### config.mk
export PLATFORM = asap7
export DESIGN_NAME = block_ram_scan_serializer_flat
export DESIGN_NICKNAME = d
export VERILOG_FILES = /design/src/rtl/block_ram_scan_serializer_if.sv /design/src/rtl/block_ram_scan_serializer.sv /design/src/flat_wrapper.sv
export SDC_FILE = /design/constraint.sdc
export NUM_CORES = 1
export LEC_CHECK = 0
export ABC_CLOCK_PERIOD_IN_PS = 200
export CORE_UTILIZATION = 49
export CORNER = TC
export DETAILED_ROUTE_END_ITERATION = 10
export DONT_BUFFER_PORTS = 1
export PLACE_DENSITY = 0.7
export SLEW_MARGIN = 40
export SYNTH_ARGS = -nofsm -noshare
export SYNTH_HDL_FRONTEND = slang
export SYNTH_SLANG_ARGS = --single-unit
### constraint.sdc
# times in ps, capacitances in fF
create_clock -name clk -period 200 [get_ports clk]
set_input_delay 30 -clock clk [delete_from_list [all_inputs] [get_ports clk]]
set_output_delay 30 -clock clk [all_outputs]
set_load 10 [all_outputs]
### src/rtl/block_ram_scan_serializer_if.sv
// Handshake/bus bundle between the RAM scan serializer, the RAM read ports
// and the serial sink. The serializer uses the master view; whatever drives
// start/rv/oready uses the slave view.
interface block_ram_scan_serializer_if #(
  parameter int ENTRY_NUM      = 4,
  parameter int ENTRY_BIT_SIZE = 4,
  parameter int READ_NUM       = 2
);
  localparam int INDEX_BIT_SIZE = $clog2(ENTRY_NUM);

  logic                      start;
  logic                      busy;
  logic                      done;
  logic [INDEX_BIT_SIZE-1:0] ra [READ_NUM];
  logic [ENTRY_BIT_SIZE-1:0] rv [READ_NUM];
  logic                      obit;
  logic                      ovalid;
  logic                      oready;

  modport master (
    input  start, rv, oready,
    output busy, done, ra, obit, ovalid
  );

  modport slave (
    output start, rv, oready,
    input  busy, done, ra, obit, ovalid
  );
endinterface

### src/rtl/block_ram_scan_serializer.sv
// Sweeps all RAM entries READ_NUM at a time and streams each group out
// LSB-first followed by one even-parity bit over a valid/ready link.
//
// state     | meaning
// ----------+-------------------------------------------------------
// S_IDLE    | waiting for start, outputs quiet
// S_READ    | ra presents base..base+READ_NUM-1 to the RAM
// S_CAPTURE | ra held, RAM data arrives and is latched at the edge
// S_SHIFT   | group bits then parity bit offered on obit/ovalid
// S_DONE    | one-cycle done pulse, back to idle
module block_ram_scan_serializer #(
  parameter int ENTRY_NUM      = 4,
  parameter int ENTRY_BIT_SIZE = 4,
  parameter int READ_NUM       = 2
) (
  input logic clk,
  input logic rst,
  block_ram_scan_serializer_if.master bus
);
  localparam int INDEX_BIT_SIZE = $clog2(ENTRY_NUM);
  localparam int G              = READ_NUM * ENTRY_BIT_SIZE;
  localparam int CNT_W          = $clog2(G + 1);
  // one extra bit so base + READ_NUM can reach ENTRY_NUM without wrapping
  localparam int BASE_W         = INDEX_BIT_SIZE + 1;

  typedef enum logic [2:0] {
    S_IDLE,
    S_READ,
    S_CAPTURE,
    S_SHIFT,
    S_DONE
  } state_t;

  state_t                    state, state_nxt;
  logic [BASE_W-1:0]         base;
  logic [BASE_W-1:0]         base_grp;
  logic [CNT_W-1:0]          bitcnt;
  logic [G-1:0]              shifter;
  logic [G-1:0]              rv_flat;
  logic                      parity;
  logic [INDEX_BIT_SIZE-1:0] ra_q [READ_NUM];
  logic                      hs;
  logic                      last_bit;
  logic                      last_group;

  assign base_grp   = base + BASE_W'(READ_NUM);
  assign last_group = (base_grp == BASE_W'(ENTRY_NUM));
  assign last_bit   = (bitcnt == CNT_W'(G));
  assign hs         = (state == S_SHIFT) && bus.oready;

  // pack the read ports with port 0 in the least significant bits
  always_comb begin
    rv_flat = '0;
    for (int i = 0; i < READ_NUM; i++) begin
      rv_flat[i*ENTRY_BIT_SIZE +: ENTRY_BIT_SIZE] = bus.rv[i];
    end
  end

  // state register
  always_ff @(posedge clk) begin
    if (rst) state <= S_IDLE;
    else     state <= state_nxt;
  end

  // next-state decode
  always_comb begin
    state_nxt = state;
    case (state)
      S_IDLE:    if (bus.start) state_nxt = S_READ;
      S_READ:    state_nxt = S_CAPTURE;
      S_CAPTURE: state_nxt = S_SHIFT;
      S_SHIFT:   if (hs && last_bit) state_nxt = last_group ? S_DONE : S_READ;
      S_DONE:    state_nxt = S_IDLE;
      default:   state_nxt = S_IDLE;
    endcase
  end

  // datapath: group base, read addresses, shifter, parity and bit counter
  always_ff @(posedge clk) begin
    if (rst) begin
      base    <= '0;
      bitcnt  <= '0;
      shifter <= '0;
      parity  <= 1'b0;
      for (int i = 0; i < READ_NUM; i++) ra_q[i] <= '0;
    end else begin
      case (state)
        S_IDLE: begin
          if (bus.start) begin
            base <= '0;
            for (int i = 0; i < READ_NUM; i++) ra_q[i] <= INDEX_BIT_SIZE'(i);
          end
        end
        S_CAPTURE: begin
          shifter <= rv_flat;
          parity  <= ^rv_flat;
          bitcnt  <= '0;
        end
        S_SHIFT: begin
          if (hs) begin
            if (!last_bit) begin
              shifter <= shifter >> 1;
              bitcnt  <= bitcnt + 1'b1;
            end else if (!last_group) begin
              // addresses for the next group are ready as READ begins
              base <= base_grp;
              for (int i = 0; i < READ_NUM; i++) begin
                ra_q[i] <= INDEX_BIT_SIZE'(base_grp + BASE_W'(i));
              end
            end
          end
        end
        default: ;
      endcase
    end
  end

  // outputs decode from registers only, so oready never reaches obit/ovalid
  assign bus.busy   = (state != S_IDLE);
  assign bus.done   = (state == S_DONE);
  assign bus.ovalid = (state == S_SHIFT);
  assign bus.obit   = (state == S_SHIFT) ? (last_bit ? parity : shifter[0]) : 1'b0;
  assign bus.ra     = ra_q;

endmodule

### src/flat_wrapper.sv
// flat-port wrapper written by rule: the top's interface ports become plain ports
module block_ram_scan_serializer_flat 
#(
  parameter int ENTRY_NUM      = 4,
  parameter int ENTRY_BIT_SIZE = 4,
  parameter int READ_NUM       = 2
)
  (clk, rst, bus_start, bus_rv, bus_oready, bus_busy, bus_done, bus_ra, bus_obit, bus_ovalid);
  block_ram_scan_serializer_if #(.ENTRY_NUM(ENTRY_NUM), .ENTRY_BIT_SIZE(ENTRY_BIT_SIZE), .READ_NUM(READ_NUM)) bus_i ();
  input logic clk;
  input logic rst;
  input wire logic [$bits(bus_i.start)-1:0] bus_start;
  input wire logic [$bits(bus_i.rv)-1:0] bus_rv;
  input wire logic [$bits(bus_i.oready)-1:0] bus_oready;
  output wire logic [$bits(bus_i.busy)-1:0] bus_busy;
  output wire logic [$bits(bus_i.done)-1:0] bus_done;
  output wire logic [$bits(bus_i.ra)-1:0] bus_ra;
  output wire logic [$bits(bus_i.obit)-1:0] bus_obit;
  output wire logic [$bits(bus_i.ovalid)-1:0] bus_ovalid;
  assign bus_i.start = bus_start;
  assign bus_i.rv = {>>{bus_rv}};
  assign bus_i.oready = bus_oready;
  assign bus_busy = bus_i.busy;
  assign bus_done = bus_i.done;
  assign bus_ra = {>>{bus_i.ra}};
  assign bus_obit = bus_i.obit;
  assign bus_ovalid = bus_i.ovalid;
  block_ram_scan_serializer #(.ENTRY_NUM(ENTRY_NUM), .ENTRY_BIT_SIZE(ENTRY_BIT_SIZE), .READ_NUM(READ_NUM)) u_core (.clk(clk), .rst(rst), .bus(bus_i));
endmodule
==> impl_metrics.py, run 1 <==
metrics = {
    "outcome": {
        "status": "finished, violations left",
        "violations": "setup timing",
    },
    "place": {
        "dpl_worst_slack_ps": -28.6,
        "hpwl_um": 236,
        "gp_congestion": 0.475,
        "port_buffers": 0,
    },
    "global_route": {
        "grt_pass1_vias": 1301,
        "grt_first_pass_wirelength_um": 561,
        "use_m4": 0.0219,
        "grt_use_total": 0.0717,
        "grt_max_degree": 14,
        "gr-total-overflow": 0,
        "m3_usage": 0.154,
        "top_usage_layer": "M3",
        "grtUsagem2": 0.149,
    },
    "floorplanning": {
        "core_um2": 33.4,
        "io-pin-count": 20,
        "die_area_um2": 63.3,
        "rows": 21,
        "fp.dieW_um": 7.96,
        "die_y_um": 7.96,
        "start_util": 0.521,
    },
    "cts": {
        "cts_buffers": 3,
        "cts.htree.levels": 1,
        "clkLatencyLatePin_ps": 49,
        "cts.sinks": 21,
        "clk_path_buf_depth": 2,
        "cts_tree": "built",
        "cts_root_buf": "BUFx2",
        "cts.reportedPaths.clkPinSlew_ps": 40,
    },
    "logic_synthesis": {
        "syn_inst": 127,
        "yosys.area.top_type": "DFFHQNx1",
        "synthTopCellsByArea": "DFFHQNx1 (35%), AOI211x1 (7.0%), OA211x2 (6.7%), NAND2x1 (6.0%), XNOR2x2 (5.5%)",
        "synth.avg_cell_area_um2": 0.137,
        "yosysSeqAreaShare": 0.352,
        "synth_fp_nets": 139,
        "async_flop_share": 0,
        "yosys_warnings": 1,
        "synth_area_um2": 17.4,
        "synth_top_area_share": 0.352,
        "synth.most_common_cell": "DFFHQNx1",
        "ys_types": 30,
        "synth_common_cells": "DFFHQNx1 (21), INVx1 (14), NAND2x1 (12)",
        "synth_seq_cells": 21,
        "ys.flop_type": "DFFHQNx1",
    },
    "power": {
        "pwr_density_cell_nw_per_um2": 13000,
        "p_leak_nw": 27.0,
        "peakVddDrop_mv": 9.64,
        "power.total_w": 0.000313,
    },
    "route": {
        "dr.first_iter.drc_count": 12,
        "post_drt_wl_per_cell_um": 1.64,
        "routed_wl_um": 353,
        "avgViaCountPerCell": 6.23,
        "vias": 1339,
        "first_pass_iters": 2,
        "drc": 0,
        "antenna_left": 0,
    },
    "timing": {
        "rsz0062_at_grt": "true",
        "finalSetupViolCount": 25,
        "slew-limit-headroom": 0.698,
        "fin_skew_ps": 5.85,
        "fmax_mhz": 3800,
        "drv_slew": 0,
        "setup_ws_ps": -63.0,
        "final_hold_viol_count": 0,
        "fin_crit_ps": 263,
        "period_share": 1.31,
        "tightest_slew_ps": 96.6,
    },
    "cells_and_area": {
        "final.fill_count": 165,
        "antenna_cells": 0,
        "area_delta_synth_final_pct": 38.9,
        "drive_above_1_share": 0.543,
        "nets": 186,
    },
    "critical_path": {
        "crit_slowest_cell": "DFFHQNx1",
        "crit_buf_inv": 1,
        "path_delay_family": "flip-flops",
        "worstPathArrival_ps": 233,
        "critPathKind": "reg2out",
        "r2r_slack_ps": -47,
        "start_kind": "flop",
        "crit_chain": "BUFx3 > AND4x2 > NAND2x1 > OA211x2",
        "crit_path_max_fanout": 2,
        "cp_data_required_time_ps": 170,
        "worst_setup_path_end_kind": "output pin",
        "slowest_delay_ps": 60,
    },
    "hold_path": {
        "min_path_type": "in2reg",
    },
    "run": {
        "maxCapViolations": 0,
    },
}
report_power, final:
group / internal, W / switching, W / leakage, nW / total, W
Sequential: 0.000135 / 0.00000540 / 4.66 / 0.000140
Clock: 0.0000365 / 0.0000392 / 0.512 / 0.0000757
Combinational: 0.0000530 / 0.0000439 / 21.9 / 0.0000969
Total: 0.000224 / 0.0000885 / 27.0 / 0.000313
logic make-up after synthesis:
logic type      count (synthesis)  share of synthesized area
xor+xnor                        7                     0.0646
compound gates                 39                      0.277
buf+inv                        23                      0.101
flops                          21                      0.352
simple gates                   37                      0.206
per-stage QoR:
stage	utilization	setup TNS (ps)	hold WS [ps]	cell area, µm²	instances
CTS	0.701	-634	3.31	23.4	208
floorplan	-	-413	38.0	17.6	127
global route	0.723	-983	2.23	24.1	215
detailed placement	0.612	-384	26.8	20.4	189
global placement	0.612	-342	26.1	20.4	189
finish	0.723	-791	2.57	24.1	215
per-layer routing:
metal / vias up / routed length, µm
M5: 0 / 11
M3: 57 / 184
M7: - / 0
M6: 0 / 0
M2: 734 / 127
M1: 533 / -
M4: 15 / 29
area by class of cell:
cell class,instances,area [µm²],share of cell area
inverters,15,0.758,0.0314
flip-flops and latches,21,6.12,0.254
multi-input cells,84,9.96,0.412
well taps,42,1.22,0.0507
repair buffers,49,5.66,0.234
clock buffers,4,0.423,0.0175
sequential cells by signal (all words and copies together), names as in the netlist:
register and cells:
u_core.bus.ra 3, u_core.parity 1, u_core.shifter 8, u_core.base 2, u_core.state 3, u_core.bitcnt 4
worst reg2reg max path: cells and delay by family, from the launching register on:
family | cells | stage delay [ps]
compound gates | 2 | 48
buf+inv | 3 | 54
flops | 1 | 60
simple gates | 2 | 75
cells in the final DEF (no fill, tap or decap), drive strengths merged:
cell type  count
AO21           7
AND5           1
OR5            1
OA31           1
AOI21          6
OA21           6
XOR2           1
DFFHQN        21
BUF           53
OA211         10
XNOR2          6
AND4           4
NOR2           6
INV           15
AOI211         7
OR4            2
AND3           3
AO32           1
OAI21          2
NAND2         14
AND2           4
OR3            2
path summary, 6_finish.rpt:
kind,depth (start not counted),from,end
worst max register to register,7,u_core.bitcnt[2],u_core.base[1]
worst max-delay path,4,u_core.bitcnt[2],bus_obit
worst min-delay path,3,bus_rv[2],u_core.shifter[6]
worst min register to register,1,u_core.shifter[1],u_core.shifter[1]
repair_timing:
action                                  in CTS  in global routing
endpoints found under the setup margin      22                 26
hold buffers                                 2                  0
gates cloned                                 1                  0
hold endpoints to repair                    14                  0
pin swaps                                   21                 16
setup buffers                               13                 10
gates resized for setup                     26                  6
Note: power is estimated with default switching activity, not from simulation.
==> inputs of run 2 (changes only) <==
Settings changed: GPL_TIMING_DRIVEN set to 0.
==> run 2 against run 1 <==
  * The run still ends with setup timing unresolved
  * Critical path depth unchanged
  * Largest power group unchanged
  * Non-clock buffer count decreased by 28
  * Die area unchanged
  * Global-route usage decreased by 1.1 points
  * Fmax decreased by 2.4%
  * First-iteration DRC count increased by 17%
  * Count of clock-buffer cells in the layout unchanged
  * Worst setup slack got worse by 6.4 ps
  * Clock power decreased by 23%
  * Clock skew decreased by 1.8 ps
  * Sequential share of layout area increased by 4.1 points
==> impl_metrics.py, run 2 (synthesis gave the netlist of run 1 again) <==
metrics = {
    "outcome": {
        "status": "finished, violations left",
        "violations": "setup timing",
    },
    "floorplanning": {
        "fp.dieW_um": 7.96,
        "core_um2": 33.4,
        "die_y_um": 7.96,
        "io-pin-count": 20,
        "rows": 21,
        "start_util": 0.521,
        "die_area_um2": 63.3,
    },
    "critical_path": {
        "worst_setup_path_end_kind": "output pin",
        "worstPathArrival_ps": 239,
        "startpoint": "u_core.state[0]",
        "start_kind": "flop",
        "crit_path_max_fanout": 8,
        "critPathKind": "reg2out",
        "r2r_slack_ps": -54,
        "cp_data_required_time_ps": 170,
        "rr_startpoint": "u_core.state[1]",
    },
    "timing": {
        "rsz0062_at_grt": "true",
        "tightest_slew_ps": 103,
        "period_share": 1.35,
        "fin_crit_ps": 269,
        "drv_slew": 0,
        "fin_skew_ps": 4.06,
        "finalSetupViolCount": 22,
        "setup_ws_ps": -69.4,
        "final_hold_viol_count": 0,
        "fmax_mhz": 3710,
        "slew-limit-headroom": 0.678,
    },
    "route": {
        "vias": 1149,
        "antenna_left": 0,
        "m3_length_um": 142,
        "routed_wl_um": 298,
        "first_pass_iters": 2,
        "post_drt_wl_per_cell_um": 1.60,
        "dr.first_iter.drc_count": 14,
        "dr_wl_m4_um": 21,
        "avgViaCountPerCell": 6.18,
        "drt-m2-wl_um": 124,
        "drc": 0,
    },
    "place": {
        "hpwl_um": 214,
        "port_buffers": 0,
        "dpl-instance-area_um2": 18.8,
        "gp_congestion": 0.475,
    },
    "cells_and_area": {
        "regMostFlops": "u_core.shifter",
        "nets": 157,
        "drive_above_1_share": 0.472,
        "largest_reg_flops": 8,
        "design_area_um2": 20.9,
        "layout_commonest_cell": "DFFHQNx1",
        "final_cell_mix": "DFFHQNx1 (19), NAND2x1 (12), INVx1 (11)",
        "area_delta_synth_final_pct": 20.1,
        "top_regs": "u_core.shifter (8), u_core.bitcnt (4)",
        "antenna_cells": 0,
    },
    "global_route": {
        "grt_first_pass_wirelength_um": 471,
        "gr-total-overflow": 0,
        "grt_max_degree": 12,
        "grt_use_total": 0.0607,
        "grt_pass1_vias": 1106,
    },
    "power": {
        "power.share.clock": 0.208,
        "swShare": 0.299,
        "p_comb_frac": 0.289,
        "pwr_density_cell_nw_per_um2": 13400,
        "netSwitchingPower_w": 0.0000834,
        "peakVddDrop_mv": 8.55,
        "power.internal_w": 0.000196,
        "power.total_w": 0.000279,
        "seqPwrFrac": 0.503,
        "p_leak_nw": 19.5,
    },
    "cts": {
        "cts_buffers": 3,
        "cts.sinks": 21,
        "cts_root_buf": "BUFx2",
        "clk_path_buf_depth": 2,
        "cts.reportedPaths.clkPinSlew_ps": 37,
        "cts_tree": "built",
        "cts.htree.levels": 1,
        "clkLatencyLatePin_ps": 47,
    },
    "run": {
        "maxCapViolations": 0,
    },
    "hold_path": {
        "hold_start": "bus_rv[6]",
        "min_path_type": "in2reg",
    },
}
## run 2: worst paths after layout
kind                                     endpoint  cells after the start
worst min-delay path            u_core.shifter[2]                      3
worst max register to register   u_core.bitcnt[1]                      8
worst max-delay path                     bus_obit                      4
worst min register to register  u_core.shifter[1]                      1
## run 2: routing by layer
layer	vias to the layer above	share of wire	GRT usage
M1	473	-	-
M2	623	0.42	0.130
M3	42	0.48	0.122
M4	11	0.070	0.0253
M5	0	0.034	0.0191
M6	0	0	0
M7	-	0	0
## run 2: cell type report
| class | instances | area [µm²] |
|---|---|---|
| Sequential cell | 21 | 6.15 |
| Clock buffer | 4 | 0.292 |
| Inverter | 15 | 0.787 |
| Fill cell | 178 | 12.5 |
| Buffer | 7 | 0.977 |
| Tap cell | 42 | 1.22 |
| Timing Repair Buffer | 14 | 1.41 |
| Multi-Input combinational cell | 83 | 10.0 |
## run 2: repair_timing
| item | 4_1_cts | 5_1_grt |
|---|---|---|
| hold buffers | 1 | 2 |
| setup buffers | 7 | 5 |
| pin swaps | 3 | 6 |
| endpoints found under the hold margin | 3 | 2 |
| resized for setup | 4 | 16 |
| setup endpoints to repair | 23 | 23 |
## run 2: through the flow
step | setup slack [ps] | utilization | TNS (ps) | hold slack [ps] | instances
2_1_floorplan | -50.1 | - | -413 | 38.0 | 127
3_3_place_gp | -63.9 | 0.563 | -584 | 38.8 | 169
3_5_place_dp | -65.2 | 0.563 | -605 | 39.2 | 169
4_1_cts | -75.7 | 0.594 | -787 | 1.96 | 181
5_1_grt | -76.9 | 0.626 | -982 | 3.65 | 186
6_report | -69.4 | 0.626 | -845 | 5.03 | 186
## run 2: critical path, stage by stage (launching register included)
cell and delay (ps):
DFFHQNx1 69, NOR2x2 19, NAND2x2 18, INVx5 21, OA211x2 62
## run 2: power by group through the flow
stage	Sequential [W]	Combinational, W	Clock [W]
6_report	0.000140	0.0000806	0.0000581
3_5_place_dp	0.000146	0.0000670	0
5_1_grt	0.000141	0.0000837	0.0000621
2_1_floorplan	0.000146	0.0000625	0
4_1_cts	0.000140	0.0000742	0.0000577
3_3_place_gp	0.000146	0.0000666	0
